==> src/rtl/washer_dispenser.sv <==
// Washer dispenser: synchronises request edges, queues up to 3, and cycles the servo DOWN/UP per washer.
// Define WASHER_DISPENSER_COUNT_EN to build the completed-dispense counter on dispCount.
module washer_dispenser #(
   parameter int DIV        = 100000,
   parameter int DOWN_TICKS = 300,
   parameter int UP_TICKS   = 300
) (
   input  logic       CLK,
   input  logic       RST,
   input  logic       request,
   output logic       controlServo,
   output logic       busy,
   output logic       done,
   output logic       overflow,
   output logic [7:0] dispCount
);
   localparam int PW = (DIV > 1) ? $clog2(DIV) : 1;
   localparam int MT = (DOWN_TICKS > UP_TICKS) ? DOWN_TICKS : UP_TICKS;
   localparam int TW = (MT > 1) ? $clog2(MT) : 1;
   localparam logic [PW-1:0] PRE_LAST  = PW'(DIV - 1);
   localparam logic [TW-1:0] DOWN_LAST = TW'(DOWN_TICKS - 1);
   localparam logic [TW-1:0] UP_LAST   = TW'(UP_TICKS - 1);

   typedef enum logic [1:0] {IDLE, DOWN, UP, DONE} state_t;

   state_t        state, state_nxt;
   logic          sync1, sync2, hist;
   logic [2:0]    vld_pipe;
   logic          req_edge, leave_idle, tick_wrap;
   logic [1:0]    pending;
   logic [PW-1:0] presc;
   logic [TW-1:0] ticks;

   // vld_pipe holds off edge detection until sync2 and hist both carry post-reset
   // samples, so a request held high through reset release is not an edge.
   assign req_edge   = sync2 & ~hist & vld_pipe[2];
   assign leave_idle = (state == IDLE) && (pending != 2'd0);
   assign tick_wrap  = (presc == PRE_LAST);

   always_comb begin
      state_nxt = state;
      case (state)
         IDLE:    if (pending != 2'd0) state_nxt = DOWN;
         DOWN:    if (tick_wrap && ticks == DOWN_LAST) state_nxt = UP;
         UP:      if (tick_wrap && ticks == UP_LAST) state_nxt = DONE;
         DONE:    state_nxt = IDLE;
         default: state_nxt = IDLE;
      endcase
   end

   always_ff @(posedge CLK or posedge RST) begin
      if (RST) begin
         state        <= IDLE;
         sync1        <= 1'b0;
         sync2        <= 1'b0;
         hist         <= 1'b0;
         vld_pipe     <= 3'b000;
         pending      <= 2'd0;
         overflow     <= 1'b0;
         presc        <= '0;
         ticks        <= '0;
         controlServo <= 1'b0;
         busy         <= 1'b0;
         done         <= 1'b0;
      end else begin
         state    <= state_nxt;
         sync1    <= request;
         sync2    <= sync1;
         hist     <= sync2;
         vld_pipe <= {vld_pipe[1:0], 1'b1};

         if (req_edge && !leave_idle) begin
            if (pending == 2'd3) overflow <= 1'b1;
            else                 pending  <= pending + 2'd1;
         end else if (!req_edge && leave_idle) begin
            pending <= pending - 2'd1;
         end

         // Timers restart on every state entry so phase lengths never depend on request timing.
         if (state_nxt != state) begin
            presc <= '0;
            ticks <= '0;
         end else if (state == DOWN || state == UP) begin
            if (tick_wrap) begin
               presc <= '0;
               ticks <= ticks + 1'b1;
            end else begin
               presc <= presc + 1'b1;
            end
         end

         // Outputs decoded from next state and registered: glitch-free, aligned with state.
         controlServo <= (state_nxt == DOWN);
         busy         <= (state_nxt != IDLE);
         done         <= (state_nxt == DONE);
      end
   end

`ifdef WASHER_DISPENSER_COUNT_EN
   logic [7:0] cnt;
   always_ff @(posedge CLK or posedge RST) begin
      if (RST)                cnt <= 8'd0;
      else if (state == DONE) cnt <= cnt + 8'd1;
   end
   assign dispCount = cnt;
`else
   assign dispCount = 8'd0;
`endif

endmodule

==> config.mk <==
export PLATFORM = asap7
export DESIGN_NAME = washer_dispenser
export DESIGN_NICKNAME = d
export VERILOG_FILES = /design/src/rtl/washer_dispenser.sv
export SDC_FILE = /design/constraint.sdc
export NUM_CORES = 1
export LEC_CHECK = 0
export ABC_AREA = 1
export BUFFER_PORTS_ARGS = -buffer_cell BUFx2_ASAP7_75t_R
export CELL_PAD_IN_SITES_DETAIL_PLACEMENT = 0
export CELL_PAD_IN_SITES_GLOBAL_PLACEMENT = 1
export CORE_MARGIN = 1
export CORE_UTILIZATION = 45
export CORNER = BC
export CTS_CLUSTER_SIZE = 14
export DETAILED_ROUTE_END_ITERATION = 8
export HOLD_SLACK_MARGIN = 2.0
export PLACE_DENSITY_LB_ADDON = 0.12
export SYNTH_ARGS = -nofsm -noshare
export SYNTH_HDL_FRONTEND = slang
export SYNTH_SLANG_ARGS = --single-unit
==> constraint.sdc <==
# times in ps, capacitances in fF
create_clock -name CLK -period 170 [get_ports CLK]
set_input_delay 8.5 -clock CLK [delete_from_list [all_inputs] [get_ports CLK]]
set_output_delay 8.5 -clock CLK [all_outputs]
set_load 5 [all_outputs]
======== Yosys cells after proc, flatten, opt, wreduce, memory -nomap -nowiden ========
Cells that the tools add are included.
W data, S select, Z words.
storage, ports and cells
  flip-flop bits (word level) ............. 40
  input port bits ......................... 3
operators by class
  $add $sub $neg .......................... 4
  equality and inequality tests ........... 10
  mux-type cells .......................... 13
  bitwise logic cells ..................... 3
  reductions and logical operators ........ 16
operators by type and width
  operator                 count
  $mux W17                 3
  $mux W9                  3
  $add A17 B1 Y17 const B  1
  $eq A17 B17 Y1 const B   1
  $mux W2                  6
  $reduce_bool A2 Y1       5
  $add A9 B1 Y9 const B    1
  $eq A9 B9 Y1 const B     1
  $eq A2 B2 Y1 const B     4
  $pmux W2 S4              1
  $reduce_and A2 Y1        3
  $eq A2 B1 Y1 const B     2
  $logic_and A1 B1 Y1      4
  $add A2 B1 Y2 const B    1
  $and A1 B1 Y1            2
  $logic_not A1 Y1         2
  $logic_not A2 Y1         1
  $ne A2 B2 Y1             1
  $ne A2 B2 Y1 const B     1
  $sub A2 B1 Y2 const B    1
  $logic_or A1 B1 Y1       1
  $not A1 Y1               1

======== Longest topological paths before layout ========
Gate-level depths: netlist of the first run.
  depth after elaboration ................. 7
  gate-level depth with buffers ........... 10
  gate-level depth less buffers ........... 10

======== Worst setup path after synthesis of the first run ========
No wires, ideal clock.
  kind .................................... flip-flop to flip-flop
  start point ............................. register ticks[0]
  end point ............................... register presc[12]
  library setup time ...................... 14.6 ps
  arrival time ............................ 182.4 ps
  data required time ...................... 155.4 ps
  path slack .............................. -27.0 ps
  cell stages (with the launch flop) ...... 9
  period minus slack after synthesis ...... 197.0 ps
  cell sequence ........................... DFFASRHQNx1 NOR2x2 AND2x2 NAND3x1 OAI21x1 NAND2x2 INVx1 NOR2x1 AND2x2
on the way
  cells in the longest elaborated chain, start to end .. 6
  elaborated cells on any way between the ends .. 8
  classes of those cells .................. 2 x eq/ne; 4 x mux; 2 x reduce/logical
RTL lines
  element                                                RTL line  source
  start, declared                                        32        logic [TW-1:0] ticks;
  start signal, assigned                                 86        ticks <= ticks + 1'b1;
  $eq A9 B9 Y1 (*)                                       44, 45
  $logic_and A1 B1 Y1 (*)                                44, 45
  $mux W2, on equally long branches                      45, 44
  $pmux W2 S4 (*)                                        42        case (state)
  $ne A2 B2 Y1 (*)                                       80        if (state_nxt != state) begin
  $mux W17 / $reduce_bool A2 Y1 (equally long branches)  -
  end signal, assigned                                   88        presc <= presc + 1'b1;
  end, declared                                          31        logic [PW-1:0] presc;
Every way passes the cells marked *; elsewhere a longest branch is shown, timed or not.
A chain may end at the register's enable or synchronous reset.

======== Worst setup path in the final report of the first run ========
  start point ............................. register presc[0]
  end point ............................... register presc[8]
on the way
  cells in the longest elaborated chain, start to end .. 6
  elaborated cells on any way between the ends .. 11
  classes of those cells .................. 1 x add/sub; 2 x eq/ne; 6 x mux; 2 x reduce/logical
RTL lines
  element
  branches (longest 6 deep; another with $add A17 B1 Y17)
Parallel ways; which one is timed is not known. The select of a mux whose other input is x is not followed.

==> impl_metrics.yaml, run 1 <==
outcome:
  status: "complete, but fails checks"
  violations: "negative setup slack"
yosys:
  synthCells: 265
  synthTopCellsByArea: "DFFASRHQNx1 42%, NAND2x1 9.1%, NOR2x1 6.7%"
  ys_ff_latch: 40
  avgSynthCellArea_um2: 0.137
  synth_most_common_cell: "INVx1"
  synth_area_leader_cell: "DFFASRHQNx1"
  synth_top_area_frac: 0.416
  synth-async-reset-ratio: 1.00
  synth_cell_type_count: 27
  dominantRegCellSynth: "DFFASRHQNx1"
  synthTopCellsByCount: "43 x INVx1, 40 x DFFASRHQNx1, 38 x NAND2x1"
  seq_area_frac_synth: 0.416
  netlist_area_um2: 36.4
  ys_warn_count: 1
final_layout:
  final_cells: 462
  nets: 398
  area.growth.synth_to_final_pct: 34.2
  num-fill-cells: 471
  fin_util: 0.612
  drive_above_1_share: 0.402
  n_antenna_cell: 0
worst_setup_path:
  start_kind: "flop"
  critical_path_class: "reg2reg"
  worstPathCellList: "NOR2x1, NAND2x2, NOR2x1, NAND2x1, OAI21x1, NAND2x2, BUFx6f, AND3x4"
  crit_required_ps: 198
  critPathArrivalTime_ps: 217
  end_kind: "flop"
  crit_path_max_incr_delay_ps: 51
  critical-path-slowest-cell: "DFFASRHQNx1"
  cp_top_family: "simple AND/OR/NAND/NOR gates"
  cp_num_buf_inv: 1
  critPathMaxFanout: 6
min_path:
  hold_class: "in2async"
global_routing:
  grt_first_pass_wirelength_um: 1050
  grt-ovfl-total: 0
  grt_max_degree: 41
  grt_pass1_vias: 2436
  track_usage: 0.0655
drt:
  dr_wl_m4_um: 32
  drtAntennaViolNets: 0
  dr_wl_m3_um: 311
  wl_um: 609
  m2_length_um: 253
  wl_per_cell_um: 1.32
  drt-pass1-iter-count: 3
  detailroute.via_count: 2501
  vias_per_cell: 5.41
  drc_errors: 0
  dr.first_iter.drc_count: 60
sta:
  timing.fmax_ghz: 5.28
  period_share: 1.11
  slew-limit-headroom: 0.703
  drv_slew: 0
  fin_ws_ps: -19.5
  tightest_slew_ps: 95.0
  hold_viol_final: 0
  rsz0062_at_grt: "yes"
  min_period_ps: 189
  setup_tns_ps: -358
  holdWs_ps: 1.36
  finalSetupViolCount: 27
  finClkSkew_ps: 4.58
placed_design:
  hpwl_um: 454
  dpl.cell_count: 437
  routabilityCongestion: 0.559
  numPortBuffers: 6
die:
  dieArea_um2: 121
  rows: 33
  ios: 15
  core_area_um2: 79.9
  die_x_um: 11.0
  start_util: 0.456
  die_height_um: 11.0
clock_network:
  clkLatencyLatePin_ps: 41
  max-clock-path-buffers: 2
  clockRootBuffer: "BUFx2"
  htree_levels: 2
  clkSlewWorstSetupHoldPaths_ps: 33
  cts_buffers: 5
  tritoncts: "built"
  cts_sinks: 40
flow_run:
  max_cap_viol_count: 0
power:
  p_leak_nw: 30.5
  p_total_w: 0.00171
  power.density_nw_per_um2: 35000
  vdd_drop_max_mv: 10.4
==> through the flow <==
step | setup WS [ps] | instance area, µm²
final | -19.5 | 48.9
after detailed placement | -18.0 | 45.6
after global placement | -17.8 | 45.6
after CTS | -16.4 | 48.2
after floorplan | -23.8 | 38.6
after global routing | -26.8 | 48.9
==> path summary, 6_finish.rpt <==
path / from / to / slack, ps / cells past startpoint
max: presc[0] / presc[8] / -19 / 8
min: RST / ticks[6] / 1 / 4
max reg2reg: presc[0] / presc[8] / -19 / 8
min reg2reg: vld_pipe[1] / vld_pipe[2] / 28 / 1
max in group asynchronous: RST / presc[3] / 140 / 4
min in group CLK: request / sync1 / 10 / 5
==> tightest hold or removal path: cells and delay by family <==
kind / cells / cell delay, ps
buffers and inverters: 4 / 65
==> power by group <==
part | internal [W] | total, W | leakage, nW | switching [W]
logic | 0.000540 | 0.00105 | 25.6 | 0.000509
clock network | 0.0000546 | 0.000193 | 0.429 | 0.000139
registers | 0.000408 | 0.000471 | 4.47 | 0.0000629
==> routing by layer <==
layer  share of wire  track usage  vias up
M4             0.053       0.0152       14
M3              0.51        0.137       64
M2              0.42        0.151     1397
M7                 0            0        -
M6                 0            0        0
M5             0.020       0.0155        0
M1                 -            -     1026
==> flip-flops by register name (all words and copies together) (netlist names) <==
register / count
state: 2
ticks: 9
controlServo: 1
sync1: 1
done: 1
sync2: 1
hist: 1
pending: 2
busy: 1
vld_pipe: 3
overflow: 1
presc: 17
==> final cells by class <==
cell class | instances | area, µm² | share of cell area
clock buffers | 5 | 0.365 | 0.00746
clock inverters | 3 | 0.277 | 0.00567
inverters | 45 | 2.17 | 0.0445
multi-input cells | 165 | 18.6 | 0.382
flip-flops and latches | 40 | 15.2 | 0.310
well taps | 66 | 1.92 | 0.0394
tie cells | 49 | 2.14 | 0.0439
repair buffers | 89 | 8.18 | 0.167
==> repair_timing <==
item | in CTS | in global routing
endpoints found under the setup margin | 28 | 31
pin swaps | 21 | 12
gates resized for setup | 23 | 9
setup buffers | 9 | 4
endpoints found under the hold margin | 41 | 0
hold buffers | 5 | 0
gates cloned | 0 | 0
==> placed cells by master, fill, tap and decap left out, types with 9 or more instances in the layout <==
| cell | n |
|---|---|
| INVx1 | 33 |
| NOR2x1 | 23 |
| XOR2x2 | 10 |
| DFFASRHQNx1 | 40 |
| TIEHIx1 | 41 |
| NAND2x1 | 33 |
| AND2x2 | 13 |
| BUFx2 | 16 |
| AND3x1 | 11 |
| BUFx3 | 68 |
| AOI21x1 | 10 |
| BUFx6f | 9 |
| OAI21x1 | 11 |
| INVx2 | 10 |
==> kinds of logic (layout without fill, tap and decap cells) <==
logic type                after synthesis  count (layout)  share of synthesized area
DFF                                    40              40                      0.416
AOI/OAI and AO/OA                      26              26                     0.0817
buffers and inverters                  58             142                     0.0925
other                                   2              49                    0.00240
and+or+nand+nor                       129             129                      0.363
xor gates and xnor gates               10              10                     0.0440
(Power assumes the default switching activity.)
==> run 2: changes to the inputs <==
Settings changed: ABC_AREA 1 to not set, CORE_UTILIZATION 45 to 40.
==> run 2 against run 1 <==
The run still ends with negative setup slack unresolved. Via count fell by 12%. Combinational power down 68%. Non-clock buffer count shrank 23. Area after synthesis decreased by 17%. Flip-flop and latch count did not move. Sequential power is 27% lower. Clock skew decreased by 0.30 ps. Hold slack gained 3.0 ps. Critical path type unchanged. Largest power group is now sequential cells. Highest routed layer unchanged.
==> impl_metrics.yaml, run 2 <==
sta:
  min_period_ps: 203
  timing.fmax_ghz: 4.93
  rsz0062_at_grt: "yes"
  finClkSkew_ps: 4.29
  fin_ws_ps: -32.7
  tightest_slew_ps: 92.7
  slew-limit-headroom: 0.710
  finalSetupViolCount: 30
  holdWs_ps: 4.35
  hold_viol_final: 0
  drv_slew: 0
  period_share: 1.19
global_routing:
  grt_pass1_vias: 2066
  grt_max_degree: 41
  track_usage: 0.0616
  grt_first_pass_wirelength_um: 902
  grt-ovfl-total: 0
power:
  power.density_nw_per_um2: 22000
  p_leak_nw: 24.4
  intPower_w: 0.000587
  power.switching_w: 0.000293
  comb_power_share: 0.382
  vdd_drop_max_mv: 7.80
  p_clk_frac: 0.227
  seq_power_share: 0.391
  switching_share: 0.333
yosys:
  synthTopCellsByCount: "40 x DFFASRHQNx1, 29 x INVx1, 20 x AND3x1"
  ys_warn_count: 1
  synthCells: 205
  synth-compound-area-share: 0.106
  synth_cell_type_count: 31
  avgSynthCellArea_um2: 0.147
  synth_comb_area_leader: "simple AND/OR/NAND/NOR gates"
  synth_top_area_frac: 0.502
  synth_area_leader_cell: "DFFASRHQNx1"
  ys_ff_latch: 40
  netlist_area_um2: 30.2
  seq_area_frac_synth: 0.502
  synth_xor_area_frac: 0.0372
  synth-async-reset-ratio: 1.00
  dominantRegCellSynth: "DFFASRHQNx1"
  synth-adder-area-share: 0
  synthTopCellsByArea: "DFFASRHQNx1 50%, AND3x1 5.8%, INVx1 4.2%"
  synth_most_common_cell: "DFFASRHQNx1"
  synthSimpleGateAreaFrac: 0.277
final_layout:
  top_register: "presc"
  layout_commonest_cell: "BUFx3"
  layout_common_cells: "52 x BUFx3, 41 x TIEHIx1, 40 x DFFASRHQNx1"
  num-fill-cells: 418
  largest_reg_flops: 17
  drive_above_1_share: 0.371
  final_cells: 377
  n_antenna_cell: 0
  nets: 317
  area.growth.synth_to_final_pct: 32.6
  top_regs: "presc (17), ticks (9), vld_pipe (3)"
die:
  start_util: 0.418
  dieArea_um2: 114
  core_area_um2: 72.3
  die_x_um: 10.7
  die_height_um: 10.7
  ios: 15
  rows: 31
outcome:
  violations: "negative setup slack"
  status: "complete, but fails checks"
clock_network:
  clockRootBuffer: "BUFx2"
  max-clock-path-buffers: 2
  clkSlewWorstSetupHoldPaths_ps: 30
  cts_sinks: 40
  clkLatencyLatePin_ps: 41
  cts_buffers: 5
  tritoncts: "built"
  htree_levels: 2
drt:
  m2_length_um: 220
  drc_errors: 0
  vias_per_cell: 5.84
  wl_per_cell_um: 1.40
  dr.first_iter.drc_count: 47
  drt-pass1-iter-count: 4
  dr_wl_m3_um: 271
  wl_um: 528
  drtAntennaViolNets: 0
  dr_wl_m4_um: 25
  detailroute.via_count: 2201
worst_setup_path:
  crit_required_ps: 197
  start_kind: "flop"
  critPathMaxFanout: 3
  end_kind: "flop"
  critPathArrivalTime_ps: 230
  critical_path_class: "reg2reg"
flow_run:
  max_cap_viol_count: 0
placed_design:
  numPortBuffers: 6
  hpwl_um: 367
  routabilityCongestion: 0.536
  dpl.cell_count: 355
min_path:
  hold_class: "in2async"
## run 2: cell count changes after synthesis, moves of 8 or more
cell / delta
AOI21x1: -8
INVx1: -14
NOR2x1: -21
NAND2x1: -26
OR3x1: +9
AND2x2: -10
AND3x1: +9
## run 2: worst paths after layout
kind / startpoint / slack [ps] / cells past startpoint / to
worst max register to register: presc[3] / -33 / 6 / presc[12]
worst max-delay path: presc[3] / -33 / 6 / presc[12]
worst min-delay path: RST / 4 / 4 / sync1
min in group CLK: request / 12 / 5 / sync1
max in group asynchronous: RST / 137 / 4 / ticks[7]
worst min register to register: sync1 / 32 / 1 / sync2
## run 2: metal layers
| layer | up-vias | share of wire | global-route usage |
|---|---|---|---|
| M7 | - | 0 | 0 |
| M6 | 0 | 0 | 0 |
| M5 | 0 | 0.019 | 0.0143 |
| M4 | 14 | 0.047 | 0.0191 |
| M3 | 57 | 0.51 | 0.128 |
| M2 | 1269 | 0.42 | 0.138 |
| M1 | 861 | - | - |
## run 2: worst max-delay path, cell delays in order, from the launching register on
cell	delay, ps
DFFASRHQNx1	47
OR4x2	34
OR4x2	33
BUFx6f	15
OR3x4	34
NAND2x2	8
AND3x1	18
## run 2: metrics by stage
step / util / setup WS [ps] / setup TNS (ps) / power [W] / instance area [µm²]
floorplan: - / -51.5 / -716 / 0.000577 / 32.4
global placement: 0.523 / -31.9 / -727 / 0.000666 / 37.8
detailed placement: 0.523 / -31.4 / -726 / 0.000667 / 37.8
CTS: 0.549 / -32.0 / -699 / 0.000886 / 39.7
global route: 0.554 / -36.5 / -845 / 0.000911 / 40.1
finish: 0.554 / -32.7 / -701 / 0.000880 / 40.1
## run 2: kinds of logic after synthesis
logic type	count (synthesis)
xor gates and xnor gates	7
AOI/OAI and AO/OA	26
and+or+nand+nor	88
DFF	40
buffers and inverters	42
other	2
## run 2: cell type report
| cell class | instances | area [µm²] | area share |
|---|---|---|---|
| Sequential cell | 40 | 15.2 | 0.379 |
| Multi-Input combinational cell | 123 | 13.2 | 0.329 |
| Timing Repair Buffer | 66 | 5.76 | 0.144 |
| Tie cell | 49 | 2.14 | 0.0535 |
| Tap cell | 62 | 1.81 | 0.0451 |
| Inverter | 29 | 1.28 | 0.0320 |
| Clock buffer | 6 | 0.539 | 0.0135 |
| Clock inverter | 2 | 0.175 | 0.00437 |
## run 2: power groups by stage
stage / clock (W) / combinational [W] / sequential [W]
floorplan: 0 / 0.000203 / 0.000373
global placement: 0 / 0.000313 / 0.000353
detailed placement: 0 / 0.000314 / 0.000353
CTS: 0.000205 / 0.000336 / 0.000345
global route: 0.000213 / 0.000351 / 0.000348
finish: 0.000200 / 0.000336 / 0.000345
## run 2: repair_timing
item	4_1_cts	5_1_grt
hold endpoints to repair	41	0
hold buffers	5	0
pin swaps	12	9
resized for setup	6	3
setup buffers	5	2
endpoints found under the setup margin	30	30
cloned	2	0
